Note: the PDK is modified. The flow below ran on ASAP7 with modified .lib files, in which the cells' delays, pin capacitances and power were randomly rescaled. The results are therefore not those of the original ASAP7. The other PDK files (.lef, .gds, wire RC) are unchanged.

$ cat config.mk
export PLATFORM = asap7
export DESIGN_NAME = jk_bank_ctrl_flat
export DESIGN_NICKNAME = d
export VERILOG_FILES = /design/src/rtl/jk_bank_ctrl_if.sv /design/src/rtl/jk_bank_ctrl.sv /design/src/flat_wrapper.sv
export SDC_FILE = /design/constraint.sdc
export NUM_CORES = 1
export LEC_CHECK = 0
export ABC_CLOCK_PERIOD_IN_PS = 435
export BUFFER_PORTS_ARGS = -buffer_cell BUFx3_ASAP7_75t_R
export CAP_MARGIN = 10
export CORE_MARGIN = 1.2
export CORE_UTILIZATION = 50
export CORNER = TC
export CTS_CLUSTER_DIAMETER = 20
export DETAILED_ROUTE_END_ITERATION = 10
export PLACE_DENSITY = 0.76
export SLEW_MARGIN = 20
export SYNTH_ARGS = -nofsm -noshare
export SYNTH_HDL_FRONTEND = slang
export SYNTH_SLANG_ARGS = --single-unit
export TC_NLDM_LIB_FILES = /design/modified/asap7sc7p5t_AO_RVT_TT_nldm_211120.lib /design/modified/asap7sc7p5t_INVBUF_RVT_TT_nldm_220122.lib /design/modified/asap7sc7p5t_OA_RVT_TT_nldm_211120.lib /design/modified/asap7sc7p5t_SIMPLE_RVT_TT_nldm_211120.lib /design/modified/asap7sc7p5t_SEQ_RVT_TT_nldm_220123.lib
$ cat constraint.sdc
# times in ps, capacitances in fF
create_clock -name clk -period 435 [get_ports clk]
set_clock_uncertainty 15 [all_clocks]
set_input_delay 21.75 -clock clk [delete_from_list [all_inputs] [get_ports clk]]
set_output_delay 21.75 -clock clk [all_outputs]
set_load 10 [all_outputs]
$ cat src/rtl/jk_bank_ctrl_if.sv
// Command channel of the JK bank controller: valid/ready handshake plus the
// operation, load value and serial input that are sampled on acceptance.
interface jk_bank_ctrl_if #(
    parameter int WIDTH = 4
);
    logic             cmd_valid;
    logic             cmd_ready;
    logic [2:0]       cmd_op;
    logic [WIDTH-1:0] cmd_data;
    logic             ser_in;

    modport master (
        output cmd_valid, cmd_op, cmd_data, ser_in,
        input  cmd_ready
    );

    modport slave (
        input  cmd_valid, cmd_op, cmd_data, ser_in,
        output cmd_ready
    );
endinterface

$ cat src/rtl/jk_bank_ctrl.sv
// Sequencer for a bank of external JK flip-flops: accepts a register command,
// drives J/K for one cycle toward the computed target, checks the bank state
// read back on q_in, retries a bounded number of times and reports the result.
module jk_bank_ctrl #(
    parameter int WIDTH      = 4,
    parameter int USE_TOGGLE = 0,
    parameter int MAX_RETRY  = 1
) (
    input  logic             clk,
    input  logic             clear,
    jk_bank_ctrl_if.slave    cmd,
    input  logic [WIDTH-1:0] q_in,
    output logic [WIDTH-1:0] j_out,
    output logic [WIDTH-1:0] k_out,
    output logic             busy,
    output logic             done,
    output logic             err,
    output logic             cout
);
    localparam logic [2:0] OP_LOAD = 3'b001;
    localparam logic [2:0] OP_INC  = 3'b010;
    localparam logic [2:0] OP_DEC  = 3'b011;
    localparam logic [2:0] OP_SHL  = 3'b100;
    localparam logic [2:0] OP_SHR  = 3'b101;
    localparam logic [2:0] OP_CLR  = 3'b110;
    localparam logic [2:0] OP_SET  = 3'b111;

    typedef enum logic [1:0] {IDLE, DRIVE, CHECK, DONE} state_t;

    typedef struct packed {
        logic [WIDTH-1:0] j;
        logic [WIDTH-1:0] k;
    } jk_t;

    state_t           state;
    state_t           state_next;
    logic [WIDTH-1:0] exp_q;
    logic [2:0]       retry_cnt;
    logic [WIDTH-1:0] tgt;
    logic             tgt_cout;
    logic             accept;
    logic             match;
    logic             retry_ok;

    // Per-bit J/K needed to move the bank from c to t; bits already at target hold.
    function automatic jk_t jk_drive(input logic [WIDTH-1:0] t, input logic [WIDTH-1:0] c);
        jk_t r;
        if (USE_TOGGLE != 0) begin
            r.j = t ^ c;
            r.k = t ^ c;
        end else begin
            r.j = t & ~c;
            r.k = ~t & c;
        end
        return r;
    endfunction

    assign accept   = cmd.cmd_valid && cmd.cmd_ready;
    assign match    = (q_in == exp_q);
    assign retry_ok = (retry_cnt < 3'(MAX_RETRY));

    // Target value and carry-out of the offered command, from the live bank state.
    always_comb begin
        // NOTE: every comb output gets a default first so no path infers a latch.
        tgt      = q_in;
        tgt_cout = 1'b0;
        case (cmd.cmd_op)
            OP_LOAD: tgt = cmd.cmd_data;
            OP_INC: begin
                tgt      = q_in + WIDTH'(1);
                tgt_cout = &q_in;
            end
            OP_DEC: begin
                tgt      = q_in - WIDTH'(1);
                tgt_cout = ~|q_in;
            end
            OP_SHL: begin
                tgt      = {q_in[WIDTH-2:0], cmd.ser_in};
                tgt_cout = q_in[WIDTH-1];
            end
            OP_SHR: begin
                tgt      = {cmd.ser_in, q_in[WIDTH-1:1]};
                tgt_cout = q_in[0];
            end
            OP_CLR:  tgt = '0;
            OP_SET:  tgt = '1;
            default: tgt = q_in;
        endcase
    end

    // State register.
    always_ff @(posedge clk or posedge clear) begin
        // NOTE: sequential state uses non-blocking assignments so all flops update together.
        if (clear) state <= IDLE;
        else       state <= state_next;
    end

    // Next-state logic: one DRIVE/CHECK pair per attempt, retries loop back to DRIVE.
    always_comb begin
        state_next = state;
        case (state)
            IDLE:    if (accept) state_next = DRIVE;
            DRIVE:   state_next = CHECK;
            CHECK:   state_next = (match || !retry_ok) ? DONE : DRIVE;
            DONE:    state_next = IDLE;
            default: state_next = IDLE;
        endcase
    end

    // Moore outputs; ready is also gated by clear so nothing is accepted in reset.
    always_comb begin
        cmd.cmd_ready = (state == IDLE) && !clear;
        busy          = (state != IDLE);
        done          = (state == DONE);
    end

    // Datapath: target capture, J/K pulse generation, retry counting and status.
    always_ff @(posedge clk or posedge clear) begin
        if (clear) begin
            exp_q     <= '0;
            j_out     <= '0;
            k_out     <= '0;
            retry_cnt <= '0;
            err       <= 1'b0;
            cout      <= 1'b0;
        end else begin
            case (state)
                IDLE: begin
                    if (accept) begin
                        exp_q          <= tgt;
                        cout           <= tgt_cout;
                        err            <= 1'b0;
                        {j_out, k_out} <= jk_drive(tgt, q_in);
                    end
                end
                DRIVE: begin
                    j_out <= '0;
                    k_out <= '0;
                end
                CHECK: begin
                    if (!match) begin
                        if (retry_ok) begin
                            {j_out, k_out} <= jk_drive(exp_q, q_in);
                            retry_cnt      <= retry_cnt + 3'd1;
                        end else begin
                            err <= 1'b1;
                        end
                    end
                end
                DONE:    retry_cnt <= '0;
                default: retry_cnt <= '0;
            endcase
        end
    end
endmodule

$ cat src/flat_wrapper.sv
// flat-port wrapper written by rule: the top's interface ports become plain ports
module jk_bank_ctrl_flat 
#(
    parameter int WIDTH      = 4,
    parameter int USE_TOGGLE = 0,
    parameter int MAX_RETRY  = 1
)
  (clk, clear, q_in, j_out, k_out, busy, done, err, cout, cmd_cmd_valid, cmd_cmd_op, cmd_cmd_data, cmd_ser_in, cmd_cmd_ready);
  jk_bank_ctrl_if #(.WIDTH(WIDTH)) cmd_i ();
  input  logic clk;
  input  logic clear;
  input  logic [WIDTH-1:0] q_in;
  output logic [WIDTH-1:0] j_out;
  output logic [WIDTH-1:0] k_out;
  output logic busy;
  output logic done;
  output logic err;
  output logic cout;
  input wire logic [$bits(cmd_i.cmd_valid)-1:0] cmd_cmd_valid;
  input wire logic [$bits(cmd_i.cmd_op)-1:0] cmd_cmd_op;
  input wire logic [$bits(cmd_i.cmd_data)-1:0] cmd_cmd_data;
  input wire logic [$bits(cmd_i.ser_in)-1:0] cmd_ser_in;
  output wire logic [$bits(cmd_i.cmd_ready)-1:0] cmd_cmd_ready;
  assign cmd_i.cmd_valid = cmd_cmd_valid;
  assign cmd_i.cmd_op = cmd_cmd_op;
  assign cmd_i.cmd_data = cmd_cmd_data;
  assign cmd_i.ser_in = cmd_ser_in;
  assign cmd_cmd_ready = cmd_i.cmd_ready;
  jk_bank_ctrl #(.WIDTH(WIDTH), .USE_TOGGLE(USE_TOGGLE), .MAX_RETRY(MAX_RETRY)) u_core (.clk(clk), .clear(clear), .cmd(cmd_i), .q_in(q_in), .j_out(j_out), .k_out(k_out), .busy(busy), .done(done), .err(err), .cout(cout));
endmodule
$ cat asap7_excerpts/config.mk
# Excerpt of asap7/config.mk
# A value set with ?= is a default, which the design's own settings replace.
export DONT_USE_CELLS          = *x1p*_ASAP7* *xp*_ASAP7*
export DONT_USE_CELLS          += SDF* ICG*
export PLACE_DENSITY ?= 0.60
export MIN_ROUTING_LAYER       ?= M2
export MIN_CLK_ROUTING_LAYER   ?= M4
export MAX_ROUTING_LAYER       ?= M7
$ cat asap7_excerpts/tech.lef
# Excerpt of asap7/lef/asap7_tech_1x_201209.lef
LAYER M1
  TYPE ROUTING ;
  DIRECTION VERTICAL ;
  PITCH 0.036 ;
  WIDTH 0.018 ;
END M1
LAYER M2
  TYPE ROUTING ;
  DIRECTION HORIZONTAL ;
  WIDTH 0.018 ;
  PITCH 0.045 0.036 ;
END M2
LAYER M3
  TYPE ROUTING ;
  DIRECTION VERTICAL ;
  PITCH 0.036 ;
  WIDTH 0.018 ;
END M3
LAYER M4
  TYPE ROUTING ;
  DIRECTION HORIZONTAL ;
  PITCH 0.048 ;
  WIDTH 0.024 ;
END M4
LAYER M5
  TYPE ROUTING ;
  DIRECTION VERTICAL ;
  PITCH 0.048 ;
  WIDTH 0.024 ;
END M5
LAYER M6
  TYPE ROUTING ;
  DIRECTION HORIZONTAL ;
  PITCH 0.064 ;
  WIDTH 0.032 ;
END M6
LAYER M7
  TYPE ROUTING ;
  DIRECTION VERTICAL ;
  PITCH 0.064 ;
  WIDTH 0.032 ;
  TYPE ROUTING ;
  DIRECTION VERTICAL ;
END M7
# Excerpt of asap7/lef/asap7sc7p5t_28_R_1x_220121a.lef
SITE asap7sc7p5t
  CLASS CORE ;
  SIZE 0.054 BY 0.270 ;
END asap7sc7p5t
$ cat asap7_excerpts/setRC.tcl
# Excerpt of asap7/setRC.tcl
# Resistance in kohm and capacitance in fF, per um of wire. Final timing uses extracted values instead.
set_layer_rc -layer M2 -resistance 4.62311E-02 -capacitance 1.84542E-01
set_layer_rc -layer M3 -resistance 3.63251E-02 -capacitance 1.53955E-01
set_layer_rc -layer M4 -resistance 2.03083E-02 -capacitance 1.89434E-01
set_layer_rc -layer M5 -resistance 1.93005E-02 -capacitance 1.71593E-01
set_layer_rc -layer M6 -resistance 1.18619E-02 -capacitance 1.76146E-01
set_layer_rc -layer M7 -resistance 1.25311E-02 -capacitance 1.47030E-01
set_wire_rc -signal -resistance 3.23151E-02 -capacitance 1.73323E-01
set_wire_rc -clock -resistance 5.13971E-02 -capacitance 1.44549E-01
$ cat asap7_excerpts/modified/cells.lib
/* modified .lib (not the original values) */
/* An excerpt, not the whole library; the values are the modified ones that the flow read. It holds,
   for a selection of cell families, the type with the most instances after synthesis (run 1). Some
   cells of the worst setup path after layout (run 1) are included. Some of that path's arcs have
   their delay table, with only the index points near the path's slews and loads. Of an arc's
   conditions, only those that set its delay on the path are kept. The other tables are samples, cut
   to their first index points. All files have the units and conditions of the first. Other cells,
   attributes and tables are omitted. */
/* /design/modified/asap7sc7p5t_AO_RVT_TT_nldm_211120.lib (modified) */
library (asap7sc7p5t_AO_RVT_TT_nldm_211120) {
  delay_model : table_lookup;
  capacitive_load_unit (1,ff);
  leakage_power_unit : "1pW";
  time_unit : "1ps";
  voltage_unit : "1V";
  nom_voltage : 0.7;
  lu_table_template (delay_template_7x7_x1) {
    variable_1 : input_net_transition;
    variable_2 : total_output_net_capacitance;
  }
  power_lut_template (power_template_7x7_x1) {
    variable_1 : input_transition_time;
    variable_2 : total_output_net_capacitance;
  }
  cell (AO21x2_ASAP7_75t_R) {
    area : 0.10206;
    pin (Y) {
      direction : output;
      function : "(A1 * A2) + (B)";
      timing () {
        related_pin : "B";
        timing_sense : positive_unate;
        timing_type : combinational;
        when : "(!A1 * A2)";
        cell_fall (delay_template_7x7_x1) {
          index_1 ("20, 40, 80");
          index_2 ("1.44, 2.88");
          values ( \
            "35.6111, 39.8895", \
            "41.6293, 45.8554", \
            "50.4482, 54.9185" \
          );
        }
      }
    }
    pin (A1) {
      direction : input;
      capacitance : 0.445071;
    }
    pin (A2) {
      direction : input;
      capacitance : 0.45744;
    }
    pin (B) {
      direction : input;
      capacitance : 0.457957;
    }
  }
  cell (AO32x1_ASAP7_75t_R) {
    area : 0.11664;
    leakage_power () {
      value : 117.759;
    }
    pin (Y) {
      direction : output;
      function : "(A1 * A2 * A3) + (B1 * B2)";
      internal_power () {
        related_pin : "B2";
        when : "(!A1 * !A2 * !A3 * B1)";
        rise_power (power_template_7x7_x1) {
          index_1 ("5, 10");
          index_2 ("0.72, 1.44, 2.88");
          values ( \
            "0.131498, 0.136268, 0.141181", \
            "0.128268, 0.132982, 0.13802" \
          );
        }
      }
    }
    pin (A1) {
      direction : input;
      capacitance : 0.401919;
    }
    pin (A2) {
      direction : input;
      capacitance : 0.333498;
    }
    pin (A3) {
      direction : input;
      capacitance : 0.372262;
    }
    pin (B1) {
      direction : input;
      capacitance : 0.354441;
    }
    pin (B2) {
      direction : input;
      capacitance : 0.320906;
    }
  }
}
/* /design/modified/asap7sc7p5t_INVBUF_RVT_TT_nldm_220122.lib (modified) */
library (asap7sc7p5t_INVBUF_RVT_TT_nldm_211120) {
  lu_table_template (delay_template_7x7_x1) {
    variable_1 : input_net_transition;
    variable_2 : total_output_net_capacitance;
  }
  cell (BUFx3_ASAP7_75t_R) {
    area : 0.08748;
    leakage_power () {
      value : 237.378;
    }
    pin (Y) {
      direction : output;
      function : "A";
      timing () {
        related_pin : "A";
        timing_sense : positive_unate;
        timing_type : combinational;
        cell_rise (delay_template_7x7_x1) {
          index_1 ("5, 10");
          index_2 ("1.44, 2.88");
          values ( \
            "15.796, 18.2753", \
            "17.6212, 20.0882" \
          );
        }
      }
    }
    pin (A) {
      direction : input;
      capacitance : 0.566631;
    }
  }
  cell (INVx1_ASAP7_75t_R) {
    area : 0.04374;
    leakage_power () {
      value : 65.9949;
    }
    pin (Y) {
      direction : output;
      function : "!A";
      timing () {
        related_pin : "A";
        timing_sense : negative_unate;
        timing_type : combinational;
        cell_rise (delay_template_7x7_x1) {
          index_1 ("5, 10, 20");
          index_2 ("0.72, 1.44, 2.88");
          values ( \
            "8.08137, 11.5143, 18.2233", \
            "10.1783, 13.5906, 20.2561", \
            "13.564, 17.8643, 24.7626" \
          );
        }
      }
    }
    pin (A) {
      direction : input;
      capacitance : 0.644725;
    }
  }
}
/* /design/modified/asap7sc7p5t_OA_RVT_TT_nldm_211120.lib (modified) */
library (asap7sc7p5t_OA_RVT_TT_nldm_211120) {
  lu_table_template (delay_template_7x7_x1) {
    variable_1 : input_net_transition;
    variable_2 : total_output_net_capacitance;
  }
  power_lut_template (power_template_7x7_x1) {
    variable_1 : input_transition_time;
    variable_2 : total_output_net_capacitance;
  }
  cell (OA21x2_ASAP7_75t_R) {
    area : 0.10206;
    leakage_power () {
      value : 161.818;
    }
    pin (Y) {
      direction : output;
      function : "(A1 * B) + (A2 * B)";
      timing () {
        related_pin : "A1";
        timing_sense : positive_unate;
        timing_type : combinational;
        cell_rise (delay_template_7x7_x1) {
          index_1 ("5, 10, 20");
          index_2 ("1.44, 2.88, 5.76");
          values ( \
            "26.9247, 31.6323, 39.803", \
            "28.866, 33.5704, 41.7311", \
            "33.0916, 37.7245, 45.8995" \
          );
        }
      }
      internal_power () {
        related_pin : "B";
        when : "(!A1 * A2)";
        rise_power (power_template_7x7_x1) {
          index_1 ("5, 10, 20");
          index_2 ("1.44, 2.88, 5.76");
          values ( \
            "0.175065, 0.183525, 0.192108", \
            "0.171332, 0.179537, 0.18834", \
            "0.167115, 0.170913, 0.180474" \
          );
        }
      }
    }
    pin (A1) {
      direction : input;
      capacitance : 0.42156;
    }
    pin (A2) {
      direction : input;
      capacitance : 0.444517;
    }
    pin (B) {
      direction : input;
      capacitance : 0.435217;
    }
  }
}
/* /design/modified/asap7sc7p5t_SIMPLE_RVT_TT_nldm_211120.lib (modified) */
library (asap7sc7p5t_SIMPLE_RVT_TT_nldm_211120) {
  lu_table_template (delay_template_7x7_x1) {
    variable_1 : input_net_transition;
    variable_2 : total_output_net_capacitance;
  }
  cell (AND2x2_ASAP7_75t_R) {
    area : 0.08748;
    leakage_power () {
      value : 103.352;
    }
    pin (Y) {
      direction : output;
      function : "(A * B)";
    }
    pin (A) {
      direction : input;
      capacitance : 0.338328;
    }
    pin (B) {
      direction : input;
      capacitance : 0.368425;
    }
  }
  cell (AND2x4_ASAP7_75t_R) {
    area : 0.1458;
    pin (Y) {
      direction : output;
      function : "(A * B)";
      timing () {
        related_pin : "A";
        timing_sense : positive_unate;
        timing_type : combinational;
        cell_fall (delay_template_7x7_x1) {
          index_1 ("40, 80");
          index_2 ("5.76, 11.52, 23.04");
          values ( \
            "48.3683, 55.8586, 69.4988", \
            "62.1526, 69.9209, 83.7817" \
          );
        }
      }
    }
    pin (A) {
      direction : input;
      capacitance : 0.715974;
    }
    pin (B) {
      direction : input;
      capacitance : 0.690492;
    }
  }
  cell (AND5x1_ASAP7_75t_R) {
    area : 0.11664;
    pin (Y) {
      direction : output;
      function : "(A * B * C * D * E)";
      timing () {
        related_pin : "D";
        timing_sense : positive_unate;
        timing_type : combinational;
        cell_fall (delay_template_7x7_x1) {
          index_1 ("10, 20, 40");
          index_2 ("5.76, 11.52");
          values ( \
            "56.5447, 82.9319", \
            "61.7207, 88.1161", \
            "71.3119, 97.7124" \
          );
        }
      }
    }
    pin (A) {
      direction : input;
      capacitance : 0.360818;
    }
    pin (B) {
      direction : input;
      capacitance : 0.327363;
    }
    pin (C) {
      direction : input;
      capacitance : 0.326714;
    }
    pin (D) {
      direction : input;
      capacitance : 0.327721;
    }
    pin (E) {
      direction : input;
      capacitance : 0.353517;
    }
  }
  cell (FAx1_ASAP7_75t_R) {
    area : 0.20412;
    leakage_power () {
      value : 165.507;
    }
    pin (CON) {
      direction : output;
      function : "(!A * !B) + (!A * !CI) + (!B * !CI)";
      timing () {
        related_pin : "A";
        timing_sense : negative_unate;
        timing_type : combinational;
        cell_rise (delay_template_7x7_x1) {
          index_1 ("5, 10, 20");
          index_2 ("0.72, 1.44, 2.88");
          values ( \
            "31.0869, 40.2061, 58.3448", \
            "33.6763, 42.8826, 60.999", \
            "38.3098, 47.5045, 65.6931" \
          );
        }
      }
    }
    pin (SN) {
      direction : output;
      function : "(A * B * !CI) + (A * !B * CI) + (!A * B * CI) + (!A * !B * !CI)";
    }
    pin (A) {
      direction : input;
      capacitance : 1.35195;
    }
    pin (B) {
      direction : input;
      capacitance : 1.47757;
    }
    pin (CI) {
      direction : input;
      capacitance : 1.1059;
    }
  }
  cell (NAND2x1_ASAP7_75t_R) {
    area : 0.08748;
    leakage_power () {
      value : 57.4784;
    }
    pin (Y) {
      direction : output;
      function : "(!A) + (!B)";
      timing () {
        related_pin : "A";
        timing_sense : negative_unate;
        timing_type : combinational;
        cell_rise (delay_template_7x7_x1) {
          index_1 ("5, 10, 20");
          index_2 ("0.72, 1.44, 2.88");
          values ( \
            "10.6884, 13.7415, 19.6965", \
            "12.4553, 15.6086, 21.5437", \
            "16.2232, 19.3171, 25.3257" \
          );
        }
      }
    }
    pin (A) {
      direction : input;
      capacitance : 0.831754;
    }
    pin (B) {
      direction : input;
      capacitance : 0.831878;
    }
  }
  cell (NOR2x1_ASAP7_75t_R) {
    area : 0.08748;
    leakage_power () {
      value : 100.937;
    }
    pin (Y) {
      direction : output;
      function : "(!A * !B)";
      timing () {
        related_pin : "A";
        timing_sense : negative_unate;
        timing_type : combinational;
        cell_rise (delay_template_7x7_x1) {
          index_1 ("5, 10, 20");
          index_2 ("0.72, 1.44");
          values ( \
            "9.59102, 12.4904", \
            "11.1448, 14.0671", \
            "13.6119, 16.8636" \
          );
        }
      }
    }
    pin (A) {
      direction : input;
      capacitance : 0.931265;
    }
    pin (B) {
      direction : input;
      capacitance : 0.945977;
    }
  }
  cell (OR3x1_ASAP7_75t_R) {
    area : 0.08748;
    leakage_power () {
      value : 102.738;
    }
    pin (Y) {
      direction : output;
      function : "(A) + (B) + (C)";
    }
    pin (A) {
      direction : input;
      capacitance : 0.502783;
    }
    pin (B) {
      direction : input;
      capacitance : 0.470103;
    }
    pin (C) {
      direction : input;
      capacitance : 0.470346;
    }
  }
  cell (OR3x2_ASAP7_75t_R) {
    area : 0.10206;
    pin (Y) {
      direction : output;
      function : "(A) + (B) + (C)";
      timing () {
        related_pin : "C";
        timing_sense : positive_unate;
        timing_type : combinational;
        cell_fall (delay_template_7x7_x1) {
          index_1 ("10, 20");
          index_2 ("2.88, 5.76");
          values ( \
            "37.0967, 43.1648", \
            "38.9608, 45.0597" \
          );
        }
      }
    }
    pin (A) {
      direction : input;
      capacitance : 0.502741;
    }
    pin (B) {
      direction : input;
      capacitance : 0.468445;
    }
    pin (C) {
      direction : input;
      capacitance : 0.4934;
    }
  }
  cell (TIEHIx1_ASAP7_75t_R) {
    area : 0.04374;
    leakage_power () {
      value : 1.14865;
    }
    pin (H) {
      direction : output;
      function : "1";
    }
  }
  cell (XOR2x2_ASAP7_75t_R) {
    area : 0.16038;
    leakage_power () {
      value : 212.973;
    }
    pin (Y) {
      direction : output;
      function : "(A * !B) + (!A * B)";
      timing () {
        related_pin : "A";
        timing_sense : positive_unate;
        timing_type : combinational;
        when : "!B";
        cell_rise (delay_template_7x7_x1) {
          index_1 ("5, 10, 20");
          index_2 ("1.44, 2.88");
          values ( \
            "26.8769, 31.4351", \
            "28.2844, 32.8394", \
            "30.8941, 35.428" \
          );
        }
      }
    }
    pin (A) {
      direction : input;
      capacitance : 0.764295;
    }
    pin (B) {
      direction : input;
      capacitance : 0.806786;
    }
  }
}
/* /design/modified/asap7sc7p5t_SEQ_RVT_TT_nldm_220123.lib (modified) */
library (asap7sc7p5t_SEQ_RVT_TT_nldm_220123) {
  lu_table_template (delay_template_7x7) {
    variable_1 : input_net_transition;
    variable_2 : total_output_net_capacitance;
  }
  power_lut_template (passive_power_template_7x1) {
    variable_1 : input_transition_time;
  }
  cell (DFFASRHQNx1_ASAP7_75t_R) {
    area : 0.37908;
    leakage_power () {
      value : 372.236;
    }
    pin (QN) {
      direction : output;
      function : "IQN";
      timing () {
        related_pin : "CLK";
        timing_sense : non_unate;
        timing_type : rising_edge;
        cell_fall (delay_template_7x7) {
          index_1 ("10, 20, 40");
          index_2 ("2.88, 5.76, 11.52");
          values ( \
            "80.6661, 96.3782, 121.673", \
            "84.5983, 100.313, 125.61", \
            "91.2295, 106.949, 132.264" \
          );
        }
      }
    }
    pin (CLK) {
      direction : input;
      capacitance : 0.439754;
      internal_power () {
        when : "(!D * !RESETN * !SETN * !QN)";
        rise_power (passive_power_template_7x1) {
          index_1 ("5, 10, 20");
          values ( \
            "0.259004, 0.256185, 0.251451" \
          );
        }
      }
    }
    pin (D) {
      direction : input;
      capacitance : 0.533595;
    }
    pin (RESETN) {
      direction : input;
      capacitance : 0.7028;
    }
    pin (SETN) {
      direction : input;
      capacitance : 1.02548;
    }
    ff (IQN,IQNN) {
      clear : "!SETN";
      clocked_on : "CLK";
      next_state : "!D";
      preset : "!RESETN";
    }
  }
}
The following results are with the modified .lib, not the original.
; Word level (Yosys, flattened, before mapping)
; Cells that the tools add are included.
[totals]
reg_bits = 19
latchBits = 0
ram_bits = 0
rom_bits = 0
input_bits = 15
output_inout_bits = 13
elab_cells = 70
mem_count = 0
[op_classes]
addsub = 3
mul = 0
div = 0
order_cmp = 1
n_eq_ne = 15
shift = 0
mux = 20
n_bitwise = 7
n_reduce_logical = 17
[ops]
columns = op, n
row1 = $pmux 4 s7, 1
row2 = $mux 4, 6
row3 = $pmux 4 s3, 2
row4 = $and 4x4->4, 4
row5 = $eq 3x3->1 const B, 4
row6 = $not 4->4, 3
row7 = $reduce_and 4->1, 3
row8 = $pmux 2 s4, 1
row9 = $eq 3x2->1 const B, 2
row10 = $mux 3, 2
row11 = $pmux 3 s2, 1
row12 = $reduce_bool 2->1, 3
row13 = $add 4x1->4 const B, 1
row14 = $eq 2x2->1 const B, 2
row15 = $eq 4x4->1, 1
row16 = $mux 2, 2
row17 = $ne 2x1->1 const B, 2
row18 = $ne 2x2->1 const B, 2
row19 = $pmux 1 s4, 1
row20 = $reduce_or 4->1, 1
row21 = $sub 4x1->4 const B, 1
row22 = $add 3x1->3 const B, 1
row23 = $eq 3x1->1 const B, 1
row24 = $logic_not 1->1, 3
row25 = other kinds (10), 13

; Longest topological paths before layout
; Gate-level depths: netlist (run 1).
[depth]
depth_word = 6
depth_mapped = 10
mapped_depth_nobuf = 8

; Worst setup path before layout (run 1)
; Ideal clock, no wire load.
[synth_path]
path_type = input port to flip-flop
startpoint = in cmd_cmd_op[0]
endpoint = reg u_core.j_out[2]
setup_ps = 9.1
arrival_ps = 339.4
required_time_ps = 410.9
setup_slack_ps = 71.5
stages = 10
path_buffers = 2
path_cell_list = INVx1 BUFx3 OR3x1 FAx1 XNOR2x2 XNOR2x1 AO32x1 AO32x1 AO32x1 BUFx3
[synth_between]
elab_chain_len = 5
word_cells_on_any_way = 11
cone_classes = eq/ne (7) / mux (3) / bitwise (1)
[synth_rtl]
columns = item, line
row1 = "start, declared", flat_wrapper.sv:20  ; input wire logic [$bits(cmd_i.cmd_op)-1:0] cmd_cmd_op;
row2 = "$eq 3x3->1, or another cell as far along", jk_bank_ctrl.sv:67  ; case (cmd.cmd_op)
row3 = $pmux 4 s7 (*), jk_bank_ctrl.sv:67
row4 = $and 4x4->4 (*), jk_bank_ctrl.sv:52  ; r.j = t & ~c;
row5 = $mux 4 (*), jk_bank_ctrl.sv:129  ; if (accept) begin
row6 = $pmux 4 s3 (*), jk_bank_ctrl.sv:127  ; case (state)
row7 = "end signal, assigned", jk_bank_ctrl.sv:133  ; {j_out, k_out} <= jk_drive(tgt, q_in);
row8 = "end signal, assigned", jk_bank_ctrl.sv:143  ; {j_out, k_out} <= jk_drive(exp_q, q_in);
row9 = "end, declared", jk_bank_ctrl.sv:13  ; output logic [WIDTH-1:0] j_out,
; Every way passes the cells marked *; elsewhere a longest branch is shown, timed or not. The select of a mux whose other input is x is not followed.
; A chain may end at the register's enable or synchronous reset.

; Worst setup path in the final report (run 1)
[layout_path]
startpoint = reg u_core.state[0]
endpoint = reg u_core.j_out[3]
[layout_between]
elab_chain_len = 5
word_cells_on_any_way = 11
cone_classes = eq/ne (5) / mux (1) / reduce/logical (5)
[layout_rtl]
columns = item, line
row1 = "start, declared", jk_bank_ctrl.sv:35  ; state_t state;
row2 = "start signal, assigned", jk_bank_ctrl.sv:95  ; else state <= state_next;
row3 = $logic_not 2->1, "jk_bank_ctrl.sv:112, jk_bank_ctrl.sv:127"
row4 = $logic_and 1x1->1, jk_bank_ctrl.sv:112  ; cmd.cmd_ready = (state == IDLE) && !clear;
row5 = $logic_and 1x1->1, jk_bank_ctrl.sv:58  ; assign accept = cmd.cmd_valid && cmd.cmd_ready;
row6 = $ne 2x1->1 (no source line), -
row7 = $reduce_and 4->1 (no source line), -
; Several ways; a longest one is shown, not always the timed one.

; The excerpt's cells in the synthesized netlist (run 1)
[synth_cell_usage]
columns = cell, n, total_area_um2
row1 = INVx1, 22, 0.962
row2 = DFFASRHQNx1, 19, 7.203
row3 = OA21x2, 13, 1.327
row4 = BUFx3, 13, 1.137
row5 = AO32x1, 10, 1.166
row6 = AND2x2, 10, 0.875
row7 = OR3x1, 10, 0.875
row8 = NOR2x1, 9, 0.787
row9 = XOR2x2, 4, 0.642
row10 = NAND2x1, 3, 0.262
row11 = AND5x1, 2, 0.233
row12 = FAx1, 1, 0.204
row13 = AND2x4, 1, 0.146
row14 = AO21x2, 1, 0.102
row15 = OR3x2, 1, 0.102
row16 = TIEHIx1, 1, 0.044
row17 = other types (21), 46, 5.220
row18 = all cells, 166, 21.287

; Slew, load and delay along the final worst setup path (run 1)
; With extracted wires. A load is pins plus wire; the timer also models wire resistance, so a delay can differ from the table's value at that load.
[layout_launch]
path_type = flip-flop to flip-flop
launch_clock_arrival_ps = 46.4
[layout_path_arcs]
columns = cell, pins, edge_in_out, input_wire_delay_ps, in_slew_ps, load_cap_fF, arc_delay_ps
row1 = DFFASRHQNx1, CLK -> QN, rise -> fall, 0.0, 31.6, 5.31, 101.1
row2 = AND2x4, A -> Y, fall -> fall, 1.0, 65.9, 7.32, 59.1
row3 = AND5x1, D -> Y, fall -> fall, 0.4, 26.7, 1.84, 46.9
row4 = AO21x2, B -> Y, fall -> fall, 0.1, 23.5, 2.68, 40.2
row5 = OR3x2, C -> Y, fall -> fall, 0.2, 19.4, 4.45, 41.9
row6 = AO32x1, B1 -> Y, fall -> fall, 0.3, 24.2, 0.92, 42.4
[layout_capture]
arrival_ps = 380.2
required_time_ps = 459.7
setup_slack_ps = 79.5

The following results are with the modified .lib, not the original.
==> impl_metrics.xml, run 1 <==
<?xml version="1.0" encoding="UTF-8"?>
<metrics>
  <group name="placement">
    <metric name="gp_congestion" unit="">0.481</metric>
    <metric name="numPortBuffers" unit="">27</metric>
    <metric name="detailed_place.area" unit="um2">24.1</metric>
    <metric name="hpwl" unit="um">315</metric>
  </group>
  <group name="drt">
    <metric name="postRouteAntennaNets" unit="">0</metric>
    <metric name="post_drt_via_cell_ratio" unit="">6.35</metric>
    <metric name="m2_length" unit="um">138</metric>
    <metric name="detailroute.via_count" unit="">1599</metric>
    <metric name="initialDrtViolationCount" unit="">29</metric>
    <metric name="wire_per_inst" unit="um">1.57</metric>
    <metric name="totalWireLength" unit="um">395</metric>
    <metric name="m3_wirelength" unit="um">197</metric>
    <metric name="drcViolationCount" unit="">0</metric>
    <metric name="first_pass_iters" unit="">2</metric>
    <metric name="routed_length_on_m4" unit="um">40</metric>
  </group>
  <group name="cts">
    <metric name="ctsLongestPathBuffers" unit="">2</metric>
    <metric name="htree_num_levels" unit="">1</metric>
    <metric name="cts_inserted_buffers" unit="">3</metric>
    <metric name="clock-root-buffer" unit="">BUFx2_ASAP7_75t_R</metric>
    <metric name="clkLatencyLatePin" unit="ps">46</metric>
    <metric name="tritoncts_num_sinks" unit="">19</metric>
    <metric name="post_cts_resize_count" unit="">0</metric>
    <metric name="clk_pin_slew_worst_paths" unit="ps">32</metric>
    <metric name="cts_tree" unit="">built</metric>
  </group>
  <group name="global_route">
    <metric name="global_route.overflow_total" unit="">0</metric>
    <metric name="grt_pass1_wl" unit="um">669</metric>
    <metric name="grt_max_degree" unit="">21</metric>
    <metric name="first_global_vias" unit="">1515</metric>
    <metric name="globalRouteTotalUtil" unit="%">6.40</metric>
  </group>
  <group name="timing">
    <metric name="post_route_minimum_period" unit="ps">356</metric>
    <metric name="grt_setup_unrepaired" unit="">no</metric>
    <metric name="timing_worst_slew_pin_value" unit="ps">72.6</metric>
    <metric name="final_max_slew_viol_count" unit="">0</metric>
    <metric name="max_freq" unit="MHz">2810</metric>
    <metric name="hold_viol" unit="">0</metric>
    <metric name="finalCritPeriodShare" unit="%">81.7</metric>
    <metric name="timing.setup.tns" unit="ps">0</metric>
    <metric name="max-slew-margin-rel" unit="%">77.3</metric>
    <metric name="report.final.setup_viol" unit="">0</metric>
  </group>
  <group name="power">
    <metric name="power.density" unit="mW/mm2">13800</metric>
    <metric name="switching_share" unit="%">43.3</metric>
    <metric name="power.sequential.fraction" unit="%">25.7</metric>
    <metric name="p_switching" unit="uW">150</metric>
    <metric name="vdd.ir_drop.worst" unit="mV">4.70</metric>
    <metric name="int_pwr" unit="uW">197</metric>
    <metric name="pwr-share-comb" unit="%">65.4</metric>
    <metric name="clock_power_share" unit="%">8.9</metric>
    <metric name="p_leak" unit="nW">18.4</metric>
  </group>
  <group name="cells_and_area">
    <metric name="layout_cell_share_with_drive_strength_beyond_1" unit="%">39.3</metric>
    <metric name="design.final.nets" unit="">223</metric>
    <metric name="num-fill-cells" unit="">223</metric>
    <metric name="finished_layout_cell_area" unit="um2">25.1</metric>
    <metric name="num_antenna_cells" unit="">0</metric>
    <metric name="layout_overhead_on_the_synthesized_area" unit="%">17.7</metric>
  </group>
  <group name="critical_path">
    <metric name="setup.reg_to_reg.worst_slack" unit="ps">79</metric>
    <metric name="critical_path.n_buffers_inverters" unit="">0</metric>
    <metric name="timing.critical_path.required" unit="ps">460</metric>
    <metric name="rr_endpoint" unit="">u_core.j_out[3]</metric>
    <metric name="reg2reg_depth" unit="">5</metric>
    <metric name="critPathLaunchType" unit="">flop</metric>
    <metric name="endpoint_kind" unit="">flop</metric>
    <metric name="critical_path.slowest_cell" unit="">DFFASRHQNx1_ASAP7_75t_R</metric>
    <metric name="cp.arrival" unit="ps">380</metric>
    <metric name="worstSetupPathType" unit="">flop to flop</metric>
    <metric name="critical_path.max_fanout" unit="">10</metric>
    <metric name="max_incr_delay_on_cp" unit="ps">101</metric>
    <metric name="critical-path-top-delay-family" unit="">simple AND/OR/NAND/NOR gates</metric>
    <metric name="reg2reg_from" unit="">u_core.state[0]</metric>
    <metric name="critical_path_cell_by_cell" unit="">AND2x4, AND5x1, AO21x2, OR3x2, AO32x1</metric>
  </group>
  <group name="synthesis">
    <metric name="yosys.area_share.xor_xnor" unit="%">4.59</metric>
    <metric name="synth_flop_cell" unit="">DFFASRHQNx1_ASAP7_75t_R</metric>
    <metric name="async_reset_ff_share" unit="%">100</metric>
    <metric name="main_combinational_cell_family_by_area_after_synthesis" unit="">compound AO/OA/AOI/OAI gates</metric>
    <metric name="synthDominantAreaCellType" unit="">DFFASRHQNx1_ASAP7_75t_R</metric>
    <metric name="fraction_of_the_mapped_netlist_area_in_compound_gates" unit="%">26.0</metric>
    <metric name="synth_top_area_share" unit="%">33.8</metric>
    <metric name="synth.avg_cell_area" unit="um2">0.128</metric>
    <metric name="synth.lib_cells_used.distinct" unit="">37</metric>
    <metric name="syn_inst" unit="">166</metric>
    <metric name="synthesis.area" unit="um2">21.3</metric>
    <metric name="synth_seq_cells" unit="">19</metric>
    <metric name="synth.yosys.warnings" unit="">1</metric>
    <metric name="netlist_top_cells_area" unit="">DFFASRHQNx1_ASAP7_75t_R 34%, OA21x2_ASAP7_75t_R 6.2%, AO32x1_ASAP7_75t_R 5.5%, BUFx3_ASAP7_75t_R 5.3%, INVx1_ASAP7_75t_R 4.5%</metric>
    <metric name="synth_commonest_cells" unit="">22 x INVx1_ASAP7_75t_R, 19 x DFFASRHQNx1_ASAP7_75t_R, 13 x BUFx3_ASAP7_75t_R, 13 x OA21x2_ASAP7_75t_R</metric>
    <metric name="ys_seq_area_share" unit="%">33.8</metric>
    <metric name="synthMostInstantiatedCell" unit="">INVx1_ASAP7_75t_R</metric>
    <metric name="adder_cell_area_share_of_the_yosys_netlist" unit="%">0.959</metric>
    <metric name="synthSimpleGateAreaFrac" unit="%">20.3</metric>
  </group>
  <group name="floorplan">
    <metric name="initial_utilization" unit="%">52.9</metric>
    <metric name="die_width" unit="um">8.92</metric>
    <metric name="floorplan.die_area" unit="um2">79.6</metric>
    <metric name="io_pins" unit="">28</metric>
    <metric name="fp-row-count" unit="">23</metric>
    <metric name="fp.dieH" unit="um">8.92</metric>
    <metric name="fp.coreArea" unit="um2">40.2</metric>
  </group>
  <group name="status">
    <metric name="outcome" unit="">finished, final reports clean</metric>
  </group>
  <group name="min_path">
    <metric name="worstHoldEndpoint" unit="">u_core.k_out[1]</metric>
    <metric name="hold_path_class" unit="">input pin to flop</metric>
    <metric name="timing.hold.worst_path_depth" unit="">3</metric>
    <metric name="holdCritStartpoint" unit="">q_in[1]</metric>
  </group>
  <group name="job">
    <metric name="drv.max_cap_violation_count" unit="">0</metric>
  </group>
</metrics>
metal layers:
layer | track usage (%) | vias to the layer above | part of all wire, %
M7 | 0 | - | 0
M4 | 2.24 | 23 | 10
M5 | 2.17 | 0 | 5.1
M1 | - | 617 | -
M3 | 12.9 | 112 | 50
M2 | 13.8 | 847 | 35
M6 | 0 | 0 | 0
worst reg2reg max path, stage by stage (launching register included):
cell and delay, ps:
DFFASRHQNx1_ASAP7_75t_R 101, AND2x4_ASAP7_75t_R 60, AND5x1_ASAP7_75t_R 47, AO21x2_ASAP7_75t_R 40
OR3x2_ASAP7_75t_R 42, AO32x1_ASAP7_75t_R 43
registers in the layout (all words and copies together), names as in the netlist:
register	cells
u_core.state	2
u_core.k_out	4
u_core.cout	1
u_core.err	1
u_core.j_out	4
u_core.retry_cnt	3
u_core.exp_q	4
through the flow:
stage	total power, mW	hold slack [ps]	instances	utilization [%]	setup WS [ps]
2_1_floorplan	0.293	-3.72	184	-	71.5
3_3_place_gp	0.314	21.1	239	59.9	84.7
3_5_place_dp	0.317	22.0	239	59.9	76.7
4_1_cts	0.349	6.52	252	62.3	82.3
5_1_grt	0.360	4.48	252	62.3	71.4
6_report	0.347	7.53	252	62.3	79.5
cell type report:
cell class                      instances  area [um2]  share of cell area, %
Tie cell                               19       0.831                   3.32
Clock buffer                            4       0.292                   1.16
Inverter                               25        1.18                   4.71
Tap cell                               46        1.34                   5.35
Multi-Input combinational cell        101        11.0                   44.0
Timing Repair Buffer                   38        3.19                   12.7
Sequential cell                        19        7.20                   28.7
timing repair:
item	in CTS	in global routing
hold buffers	9	0
hold endpoints to repair	25	0
setup buffers	0	0
power by group through the flow:
stage          sequential (mW)  combinational [mW]  clock, mW
6_report                0.0893               0.227     0.0308
3_5_place_dp            0.0912               0.225          0
3_3_place_gp            0.0904               0.224          0
4_1_cts                 0.0895               0.228     0.0314
5_1_grt                 0.0910               0.235     0.0333
2_1_floorplan           0.0890               0.204          0
worst max-delay path by stage:
stage	start	to	slack, ps	cells past startpoint
finish	u_core.state[0]	u_core.j_out[3]	79	5
global route	u_core.state[0]	u_core.k_out[3]	71	5
CTS	u_core.state[0]	u_core.k_out[3]	82	5
detailed placement	cmd_cmd_op[1]	u_core.j_out[2]	77	9
global placement	cmd_cmd_op[1]	u_core.j_out[2]	85	9
floorplan	cmd_cmd_op[0]	u_core.j_out[2]	72	10
cell usage in the layout, fill, tap and decap left out, drive strengths merged, types with 2 or more instances in the layout:
cell	synthesis	layout
BUF	20	42
INV	25	25
DFFASRHQN	19	19
TIEHI	1	19
OA21	13	13
OR3	11	11
AND2	11	11
AO32	10	10
NOR2	9	9
OAI21	6	6
AO21	6	6
AND3	5	5
XOR2	4	4
NAND2	3	3
OR4	3	3
AOI21	3	3
AND4	2	2
AO31	2	2
AND5	2	2
OA211	2	2
OAI22	2	2
XNOR2	2	2
cells by family after synthesis:
kind of cell               Yosys count
other                                1
buffers and inverters               45
and+or+nand+nor                     47
adders and majority gates            1
xor gates and xnor gates             6
AOI/OAI and AO/OA                   47
DFF                                 19
(Power assumes the default switching activity.)
==> run 2: changes to the inputs <==
--- a/config.mk
+++ b/config.mk
@@ -5,7 +5,7 @@
 export SDC_FILE = /design/constraint.sdc
 export NUM_CORES = 1
 export LEC_CHECK = 0
-export ABC_CLOCK_PERIOD_IN_PS = 435
+export ABC_CLOCK_PERIOD_IN_PS = 292
 export BUFFER_PORTS_ARGS = -buffer_cell BUFx3_ASAP7_75t_R
 export CAP_MARGIN = 10
 export CORE_MARGIN = 1.2
@@ -13,7 +13,7 @@
 export CORNER = TC
 export CTS_CLUSTER_DIAMETER = 20
 export DETAILED_ROUTE_END_ITERATION = 10
-export PLACE_DENSITY = 0.76
+export PLACE_DENSITY = 0.79
 export SLEW_MARGIN = 20
 export SYNTH_ARGS = -nofsm -noshare
 export SYNTH_HDL_FRONTEND = slang
==> constraint.sdc (replaced) <==
# times in ps, capacitances in fF
create_clock -name clk -period 292 [get_ports clk]
set_clock_uncertainty 15 [all_clocks]
set_input_delay 14.6 -clock clk [delete_from_list [all_inputs] [get_ports clk]]
set_output_delay 14.6 -clock clk [all_outputs]
set_load 10 [all_outputs]
The following results are with the modified .lib, not the original.
==> run 2 against run 1 <==
The flow now finishes with violations (setup timing). Via count up 7.4%. Wire length is 13% higher. Combinational power rose by 79%. Register-to-register slack worse by 95 ps. Clock power increased by 43%. Fmax increased by 16%. Global-route usage grew 1.1 points. Critical path depth did not move. Largest cell class unchanged. Setup slack got worse by 95 ps. Final cell count up 9.1%. Design area increased by 9.5%. Non-clock buffer count is 23 higher. Critical endpoint is now u_core.j_out[2]. Highest routed layer unchanged.
==> impl_metrics.xml, run 2 (synthesis results as in run 1) <==
<?xml version="1.0" encoding="UTF-8"?>
<metrics>
  <group name="cts">
    <metric name="htree_num_levels" unit="">1</metric>
    <metric name="clkLatencyLatePin" unit="ps">48</metric>
    <metric name="cts_tree" unit="">built</metric>
    <metric name="clk_pin_slew_worst_paths" unit="ps">33</metric>
    <metric name="cts_inserted_buffers" unit="">3</metric>
    <metric name="tritoncts_num_sinks" unit="">19</metric>
    <metric name="clock-root-buffer" unit="">BUFx2_ASAP7_75t_R</metric>
    <metric name="ctsLongestPathBuffers" unit="">2</metric>
  </group>
  <group name="timing">
    <metric name="report.final.setup_viol" unit="">9</metric>
    <metric name="max-slew-margin-rel" unit="%">80.2</metric>
    <metric name="hold_slack" unit="ps">7.57</metric>
    <metric name="timing_worst_slew_pin_value" unit="ps">63.5</metric>
    <metric name="post_route_minimum_period" unit="ps">307</metric>
    <metric name="grt_setup_unrepaired" unit="">yes</metric>
    <metric name="timing.setup.tns" unit="ps">-114</metric>
    <metric name="final_max_slew_viol_count" unit="">0</metric>
    <metric name="finalWorstSetupSlack" unit="ps">-15.3</metric>
    <metric name="finalCritPeriodShare" unit="%">105</metric>
    <metric name="max_freq" unit="MHz">3250</metric>
    <metric name="hold_viol" unit="">0</metric>
  </group>
  <group name="power">
    <metric name="power.density" unit="mW/mm2">21100</metric>
    <metric name="p_leak" unit="nW">21.9</metric>
    <metric name="vdd.ir_drop.worst" unit="mV">6.47</metric>
  </group>
  <group name="critical_path">
    <metric name="cp.arrival" unit="ps">321</metric>
    <metric name="setup.reg_to_reg.worst_slack" unit="ps">-15</metric>
    <metric name="critical_path_cell_by_cell" unit="">XOR2x2, AND5x2, AO21x2, OR3x2, AO32x1</metric>
    <metric name="critical_path.slowest_cell" unit="">DFFASRHQNx1_ASAP7_75t_R</metric>
    <metric name="critical-path-top-delay-family" unit="">simple AND/OR/NAND/NOR gates</metric>
    <metric name="rr_endpoint" unit="">u_core.j_out[2]</metric>
    <metric name="max_incr_delay_on_cp" unit="ps">80</metric>
    <metric name="critPathLaunchType" unit="">flop</metric>
    <metric name="worstSetupPathType" unit="">flop to flop</metric>
    <metric name="endpoint_kind" unit="">flop</metric>
    <metric name="critical_path.n_buffers_inverters" unit="">0</metric>
    <metric name="critical_path.max_fanout" unit="">8</metric>
    <metric name="reg2reg_from" unit="">u_core.exp_q[2]</metric>
    <metric name="timing.critical_path.required" unit="ps">305</metric>
    <metric name="reg2reg_depth" unit="">5</metric>
  </group>
  <group name="job">
    <metric name="drv.max_cap_violation_count" unit="">0</metric>
  </group>
  <group name="drt">
    <metric name="detailroute.via_count" unit="">1718</metric>
    <metric name="totalWireLength" unit="um">448</metric>
    <metric name="post_drt_via_cell_ratio" unit="">6.25</metric>
    <metric name="postRouteAntennaNets" unit="">0</metric>
    <metric name="drcViolationCount" unit="">0</metric>
    <metric name="first_pass_iters" unit="">3</metric>
    <metric name="initialDrtViolationCount" unit="">54</metric>
    <metric name="wire_per_inst" unit="um">1.63</metric>
  </group>
  <group name="floorplan">
    <metric name="fp.dieH" unit="um">8.92</metric>
    <metric name="fp-row-count" unit="">23</metric>
    <metric name="io_pins" unit="">28</metric>
    <metric name="die_width" unit="um">8.92</metric>
    <metric name="fp.coreArea" unit="um2">40.2</metric>
    <metric name="initial_utilization" unit="%">52.9</metric>
    <metric name="floorplan.die_area" unit="um2">79.6</metric>
  </group>
  <group name="min_path">
    <metric name="worstHoldEndpoint" unit="">u_core.cout</metric>
    <metric name="timing.hold.worst_path_depth" unit="">5</metric>
    <metric name="holdCritStartpoint" unit="">cmd_cmd_valid</metric>
    <metric name="hold_path_class" unit="">input pin to flop</metric>
  </group>
  <group name="placement">
    <metric name="numPortBuffers" unit="">27</metric>
    <metric name="gp_congestion" unit="">0.501</metric>
    <metric name="hpwl" unit="um">356</metric>
  </group>
  <group name="status">
    <metric name="failed_checks" unit="">setup timing</metric>
    <metric name="outcome" unit="">finished, violations left</metric>
  </group>
  <group name="cells_and_area">
    <metric name="num_antenna_cells" unit="">0</metric>
    <metric name="reg_top3" unit="">u_core.exp_q: 4 flops, u_core.j_out: 4 flops, u_core.k_out: 4 flops</metric>
    <metric name="design.final.nets" unit="">246</metric>
    <metric name="mostFrequentLayoutCell" unit="">BUFx3_ASAP7_75t_R</metric>
    <metric name="layout_cell_share_with_drive_strength_beyond_1" unit="%">46.3</metric>
    <metric name="most-common-layout-cells" unit="">48 x BUFx3_ASAP7_75t_R, 21 x INVx1_ASAP7_75t_R, 19 x DFFASRHQNx1_ASAP7_75t_R, 19 x TIEHIx1_ASAP7_75t_R</metric>
    <metric name="layout_overhead_on_the_synthesized_area" unit="%">29.0</metric>
  </group>
  <group name="global_route">
    <metric name="globalRouteTotalUtil" unit="%">7.53</metric>
    <metric name="grt_pass1_wl" unit="um">766</metric>
    <metric name="global_route.overflow_total" unit="">0</metric>
    <metric name="grt_max_degree" unit="">20</metric>
    <metric name="first_global_vias" unit="">1674</metric>
  </group>
</metrics>
run 2: routing by layer:
| metal | part of all wire (%) | vias up | routed length (um) | global-route usage [%] |
|---|---|---|---|---|
| M1 | - | 663 | - | - |
| M6 | 0 | 0 | 0 | 0 |
| M5 | 2.7 | 0 | 12 | 2.66 |
| M2 | 33 | 938 | 146 | 14.9 |
| M7 | 0 | - | 0 | 0 |
| M3 | 55 | 105 | 246 | 17.1 |
| M4 | 9.4 | 12 | 42 | 1.56 |
run 2: worst max path at each step:
| stage | to | start | depth (start not counted) | slack, ps |
|---|---|---|---|---|
| after CTS | u_core.j_out[2] | u_core.exp_q[2] | 5 | -14 |
| after global placement | u_core.j_out[2] | cmd_cmd_op[1] | 9 | -35 |
| final | u_core.j_out[2] | u_core.exp_q[2] | 5 | -15 |
| after global routing | u_core.j_out[2] | u_core.exp_q[2] | 5 | -20 |
| after floorplan | u_core.j_out[2] | cmd_cmd_op[1] | 10 | -48 |
| after detailed placement | u_core.j_out[2] | cmd_cmd_op[1] | 9 | -41 |
run 2: where the power goes:
| group | total, mW | switching, mW | internal (mW) | leakage (nW) |
|---|---|---|---|---|
| sequential | 0.128 | 0.0155 | 0.113 | 3.98 |
| combinational | 0.407 | 0.198 | 0.209 | 17.6 |
| clock | 0.0441 | 0.0244 | 0.0196 | 0.303 |
| total | 0.579 | 0.238 | 0.341 | 21.9 |
run 2: area by class of cell:
| cell class | count | area, um2 |
|---|---|---|
| Multi-Input combinational cell | 101 | 11.2 |
| Inverter | 25 | 1.24 |
| Tap cell | 46 | 1.34 |
| Sequential cell | 19 | 7.20 |
| Fill cell | 207 | 12.8 |
| Timing Repair Buffer | 61 | 5.37 |
| Clock buffer | 3 | 0.219 |
| Tie cell | 19 | 0.831 |
| Clock inverter | 1 | 0.0583 |
run 2: timing repair:
item / 4_1_cts / 5_1_grt
gates resized for setup: 0 / 0
hold buffers: 10 / 0
hold endpoints to repair: 27 / 0
endpoints found under the setup margin: 9 / 10
setup buffers: 0 / 0
pin swaps: 3 / 1
run 2: stage by stage:
step                std cells  total power [mW]  utilization (%)  setup slack, ps  instance area (um2)
global route              275             0.597             68.2            -20.4                 27.5
floorplan                 184             0.440                -            -47.8                 22.5
global placement          261             0.529             65.7            -35.0                 26.4
detailed placement        261             0.534             65.7            -41.5                 26.4
CTS                       275             0.580             68.2            -13.5                 27.5
finish                    275             0.579             68.2            -15.3                 27.5
run 2: worst min-delay path, stage by stage:
cell and delay [ps]:
BUFx2_ASAP7_75t_R 15, BUFx3_ASAP7_75t_R 17, INVx1_ASAP7_75t_R 7, OR3x1_ASAP7_75t_R 23, AOI21x1_ASAP7_75t_R 14
==> run 3: changes to the inputs <==
--- a/config.mk
+++ b/config.mk
@@ -5,16 +5,17 @@
 export SDC_FILE = /design/constraint.sdc
 export NUM_CORES = 1
 export LEC_CHECK = 0
-export ABC_CLOCK_PERIOD_IN_PS = 292
+export ABC_CLOCK_PERIOD_IN_PS = 310
 export BUFFER_PORTS_ARGS = -buffer_cell BUFx3_ASAP7_75t_R
 export CAP_MARGIN = 10
+export CELL_PAD_IN_SITES_DETAIL_PLACEMENT = 1
+export CELL_PAD_IN_SITES_GLOBAL_PLACEMENT = 1
 export CORE_MARGIN = 1.2
-export CORE_UTILIZATION = 50
+export CORE_UTILIZATION = 44
 export CORNER = TC
 export CTS_CLUSTER_DIAMETER = 20
 export DETAILED_ROUTE_END_ITERATION = 10
-export PLACE_DENSITY = 0.79
-export SLEW_MARGIN = 20
+export PLACE_DENSITY = 0.84
 export SYNTH_ARGS = -nofsm -noshare
 export SYNTH_HDL_FRONTEND = slang
 export SYNTH_SLANG_ARGS = --single-unit
==> constraint.sdc (replaced) <==
# times in ps, capacitances in fF
create_clock -name clk -period 310 [get_ports clk]
set_clock_uncertainty 15 [all_clocks]
set_input_delay 15.5 -clock clk [delete_from_list [all_inputs] [get_ports clk]]
set_output_delay 15.5 -clock clk [all_outputs]
set_load 10 [all_outputs]
The following results are with the modified .lib, not the original.
==> run 3 against run 2 <==
The flow now finishes without violations. Die area is 9.9% higher. Design area is 1.8% lower. Wire length is 6.0% higher. Fmax is 0.63% lower. Total power is 9.0% lower. Highest routed layer unchanged. Critical endpoint is now u_core.j_out[1]. Final cell count is 0.36% lower. Global-route usage is 0.63 points lower.
==> impl_metrics.xml, run 3 (synthesis results as in run 1) <==
<?xml version="1.0" encoding="UTF-8"?>
<metrics>
  <group name="critical_path">
    <metric name="max_incr_delay_on_cp" unit="ps">83</metric>
    <metric name="critical-path-top-delay-family" unit="">flip-flops</metric>
    <metric name="critical_path_cell_by_cell" unit="">XOR2x2, AND5x2, AO21x2, OR3x2, AO32x1</metric>
    <metric name="cp.arrival" unit="ps">323</metric>
    <metric name="reg2reg_from" unit="">u_core.exp_q[2]</metric>
    <metric name="startpoint" unit="">u_core.exp_q[2]</metric>
    <metric name="endpoint_kind" unit="">flop</metric>
    <metric name="critical_path.max_fanout" unit="">8</metric>
    <metric name="critical_path.slowest_cell" unit="">DFFASRHQNx1_ASAP7_75t_R</metric>
    <metric name="critPathLaunchType" unit="">flop</metric>
    <metric name="critical_path.n_buffers_inverters" unit="">0</metric>
    <metric name="worstSetupPathType" unit="">flop to flop</metric>
    <metric name="timing.critical_path.required" unit="ps">324</metric>
  </group>
  <group name="floorplan">
    <metric name="initial_utilization" unit="%">45.6</metric>
    <metric name="fp.dieH" unit="um">9.36</metric>
    <metric name="fp-row-count" unit="">25</metric>
    <metric name="fp.coreArea" unit="um2">46.7</metric>
    <metric name="floorplan.die_area" unit="um2">87.5</metric>
    <metric name="io_pins" unit="">28</metric>
    <metric name="die_width" unit="um">9.36</metric>
  </group>
  <group name="cts">
    <metric name="clkLatencyLatePin" unit="ps">48</metric>
    <metric name="htree_num_levels" unit="">1</metric>
    <metric name="ctsLongestPathBuffers" unit="">2</metric>
    <metric name="clock-root-buffer" unit="">BUFx2_ASAP7_75t_R</metric>
    <metric name="post_cts_resize_count" unit="">0</metric>
    <metric name="tritoncts_num_sinks" unit="">19</metric>
    <metric name="cts_tree" unit="">built</metric>
    <metric name="cts_inserted_buffers" unit="">3</metric>
    <metric name="clk_pin_slew_worst_paths" unit="ps">35</metric>
  </group>
  <group name="timing">
    <metric name="grt_setup_unrepaired" unit="">yes</metric>
    <metric name="max-slew-margin-rel" unit="%">78.9</metric>
    <metric name="timing_worst_slew_pin_value" unit="ps">67.4</metric>
    <metric name="post_route_minimum_period" unit="ps">309</metric>
    <metric name="report.final.setup_viol" unit="">0</metric>
    <metric name="hold_viol" unit="">0</metric>
    <metric name="max_freq" unit="MHz">3230</metric>
    <metric name="final_max_slew_viol_count" unit="">0</metric>
    <metric name="finalWorstSetupSlack" unit="ps">0.727</metric>
    <metric name="finalCritPeriodShare" unit="%">99.8</metric>
  </group>
  <group name="drt">
    <metric name="m2_length" unit="um">174</metric>
    <metric name="detailroute.via_count" unit="">1719</metric>
    <metric name="totalWireLength" unit="um">475</metric>
    <metric name="initialDrtViolationCount" unit="">27</metric>
    <metric name="postRouteAntennaNets" unit="">0</metric>
    <metric name="wire_per_inst" unit="um">1.73</metric>
    <metric name="first_pass_iters" unit="">2</metric>
    <metric name="m3_wirelength" unit="um">260</metric>
    <metric name="routed_length_on_m4" unit="um">31</metric>
    <metric name="post_drt_via_cell_ratio" unit="">6.27</metric>
    <metric name="drcViolationCount" unit="">0</metric>
    <metric name="routed.top_layer" unit="">M5</metric>
  </group>
  <group name="placement">
    <metric name="gp_congestion" unit="">0.525</metric>
    <metric name="placed_cells" unit="">259</metric>
    <metric name="detailed_place.area" unit="um2">25.9</metric>
    <metric name="numPortBuffers" unit="">27</metric>
    <metric name="place_worst_setup_slack" unit="ps">-23.4</metric>
    <metric name="hpwl" unit="um">370</metric>
  </group>
  <group name="global_route">
    <metric name="grt_pass1_wl" unit="um">783</metric>
    <metric name="first_global_vias" unit="">1756</metric>
    <metric name="global_route.overflow_total" unit="">0</metric>
    <metric name="globalRouteTotalUtil" unit="%">6.89</metric>
    <metric name="grt_max_degree" unit="">20</metric>
  </group>
  <group name="power">
    <metric name="p_leak" unit="nW">20.8</metric>
    <metric name="design_power_total" unit="uW">527</metric>
    <metric name="power.density" unit="mW/mm2">19600</metric>
    <metric name="vdd.ir_drop.worst" unit="mV">3.05</metric>
  </group>
  <group name="job">
    <metric name="drv.max_cap_violation_count" unit="">0</metric>
  </group>
  <group name="cells_and_area">
    <metric name="layout_cell_share_with_drive_strength_beyond_1" unit="%">45.1</metric>
    <metric name="mostFrequentLayoutCell" unit="">BUFx3_ASAP7_75t_R</metric>
    <metric name="sequential_cell_area" unit="um2">7.20</metric>
    <metric name="most-common-layout-cells" unit="">46 x BUFx3_ASAP7_75t_R, 21 x INVx1_ASAP7_75t_R, 19 x DFFASRHQNx1_ASAP7_75t_R, 19 x TIEHIx1_ASAP7_75t_R</metric>
    <metric name="non_filler_instances" unit="">274</metric>
    <metric name="layout_overhead_on_the_synthesized_area" unit="%">26.6</metric>
    <metric name="multi_input_comb_area" unit="um2">11.2</metric>
    <metric name="postLayoutCoreUtil" unit="%">57.8</metric>
    <metric name="num_antenna_cells" unit="">0</metric>
    <metric name="design.final.nets" unit="">241</metric>
    <metric name="reg_top3" unit="">u_core.exp_q: 4 flops, u_core.j_out: 4 flops, u_core.k_out: 4 flops</metric>
    <metric name="num-fill-cells" unit="">358</metric>
    <metric name="finished_layout_cell_area" unit="um2">27.0</metric>
  </group>
  <group name="min_path">
    <metric name="holdCritStartpoint" unit="">q_in[1]</metric>
    <metric name="hold_path_class" unit="">input pin to flop</metric>
  </group>
  <group name="status">
    <metric name="outcome" unit="">finished, final reports clean</metric>
  </group>
</metrics>
run 3: cell types whose count changed in the layout (fill, tap and decap cells not counted), sizes merged:
cell and delta:
BUF -5
run 3: repair_timing:
| item | in CTS | in global routing |
|---|---|---|
| endpoints found under the setup margin | 0 | 8 |
| hold buffers | 9 | 1 |
| endpoints found under the hold margin | 27 | 1 |
| setup buffers | 0 | 1 |
run 3: cell type report:
cell class,count,area share (%)
multi-input combinational,101,41.5
sequential,19,26.7
timing repair buffer,56,17.6
tap,50,5.41
inverter,25,4.60
tie,19,3.08
clock buffer,3,0.811
clock inverter,1,0.216
run 3: worst min-delay path, stage by stage:
cell and delay [ps]:
BUFx2_ASAP7_75t_R 13, BUFx3_ASAP7_75t_R 16, INVx1_ASAP7_75t_R 13, AO32x1_ASAP7_75t_R 31
run 3: report_power, final:
group / internal [mW] / switching (mW) / total [mW]
Clock: 0.0185 / 0.0229 / 0.0413
Sequential: 0.106 / 0.0154 / 0.121
Combinational: 0.180 / 0.185 / 0.364
Total: 0.304 / 0.223 / 0.527
run 3: path summary, 6_finish.rpt:
path	end	slack (ps)	depth (start not counted)
setup / recovery	u_core.j_out[1]	0.7	5
hold / removal	u_core.j_out[1]	3	4
setup reg to reg	u_core.j_out[1]	0.7	5
hold reg to reg	u_core.retry_cnt[2]	50	1
max in group asynchronous	u_core.exp_q[0]	228	6
min in group asynchronous	u_core.state[1]	26	6
run 3: layer usage:
layer / vias to the layer above / track usage, %
M3: 93 / 16.3
M7: - / 0
M2: 962 / 13.2
M5: 0 / 1.89
M6: 0 / 0
M1: 653 / -
M4: 11 / 1.49
run 3: metrics by stage:
step / hold slack (ps) / TNS [ps]
after floorplan: -9.97 / -242
after global placement: 29.1 / -35.2
after detailed placement: 31.0 / -49.6
after CTS: 0.413 / 0
after global routing: 2.62 / -37.9
final: 2.94 / 0
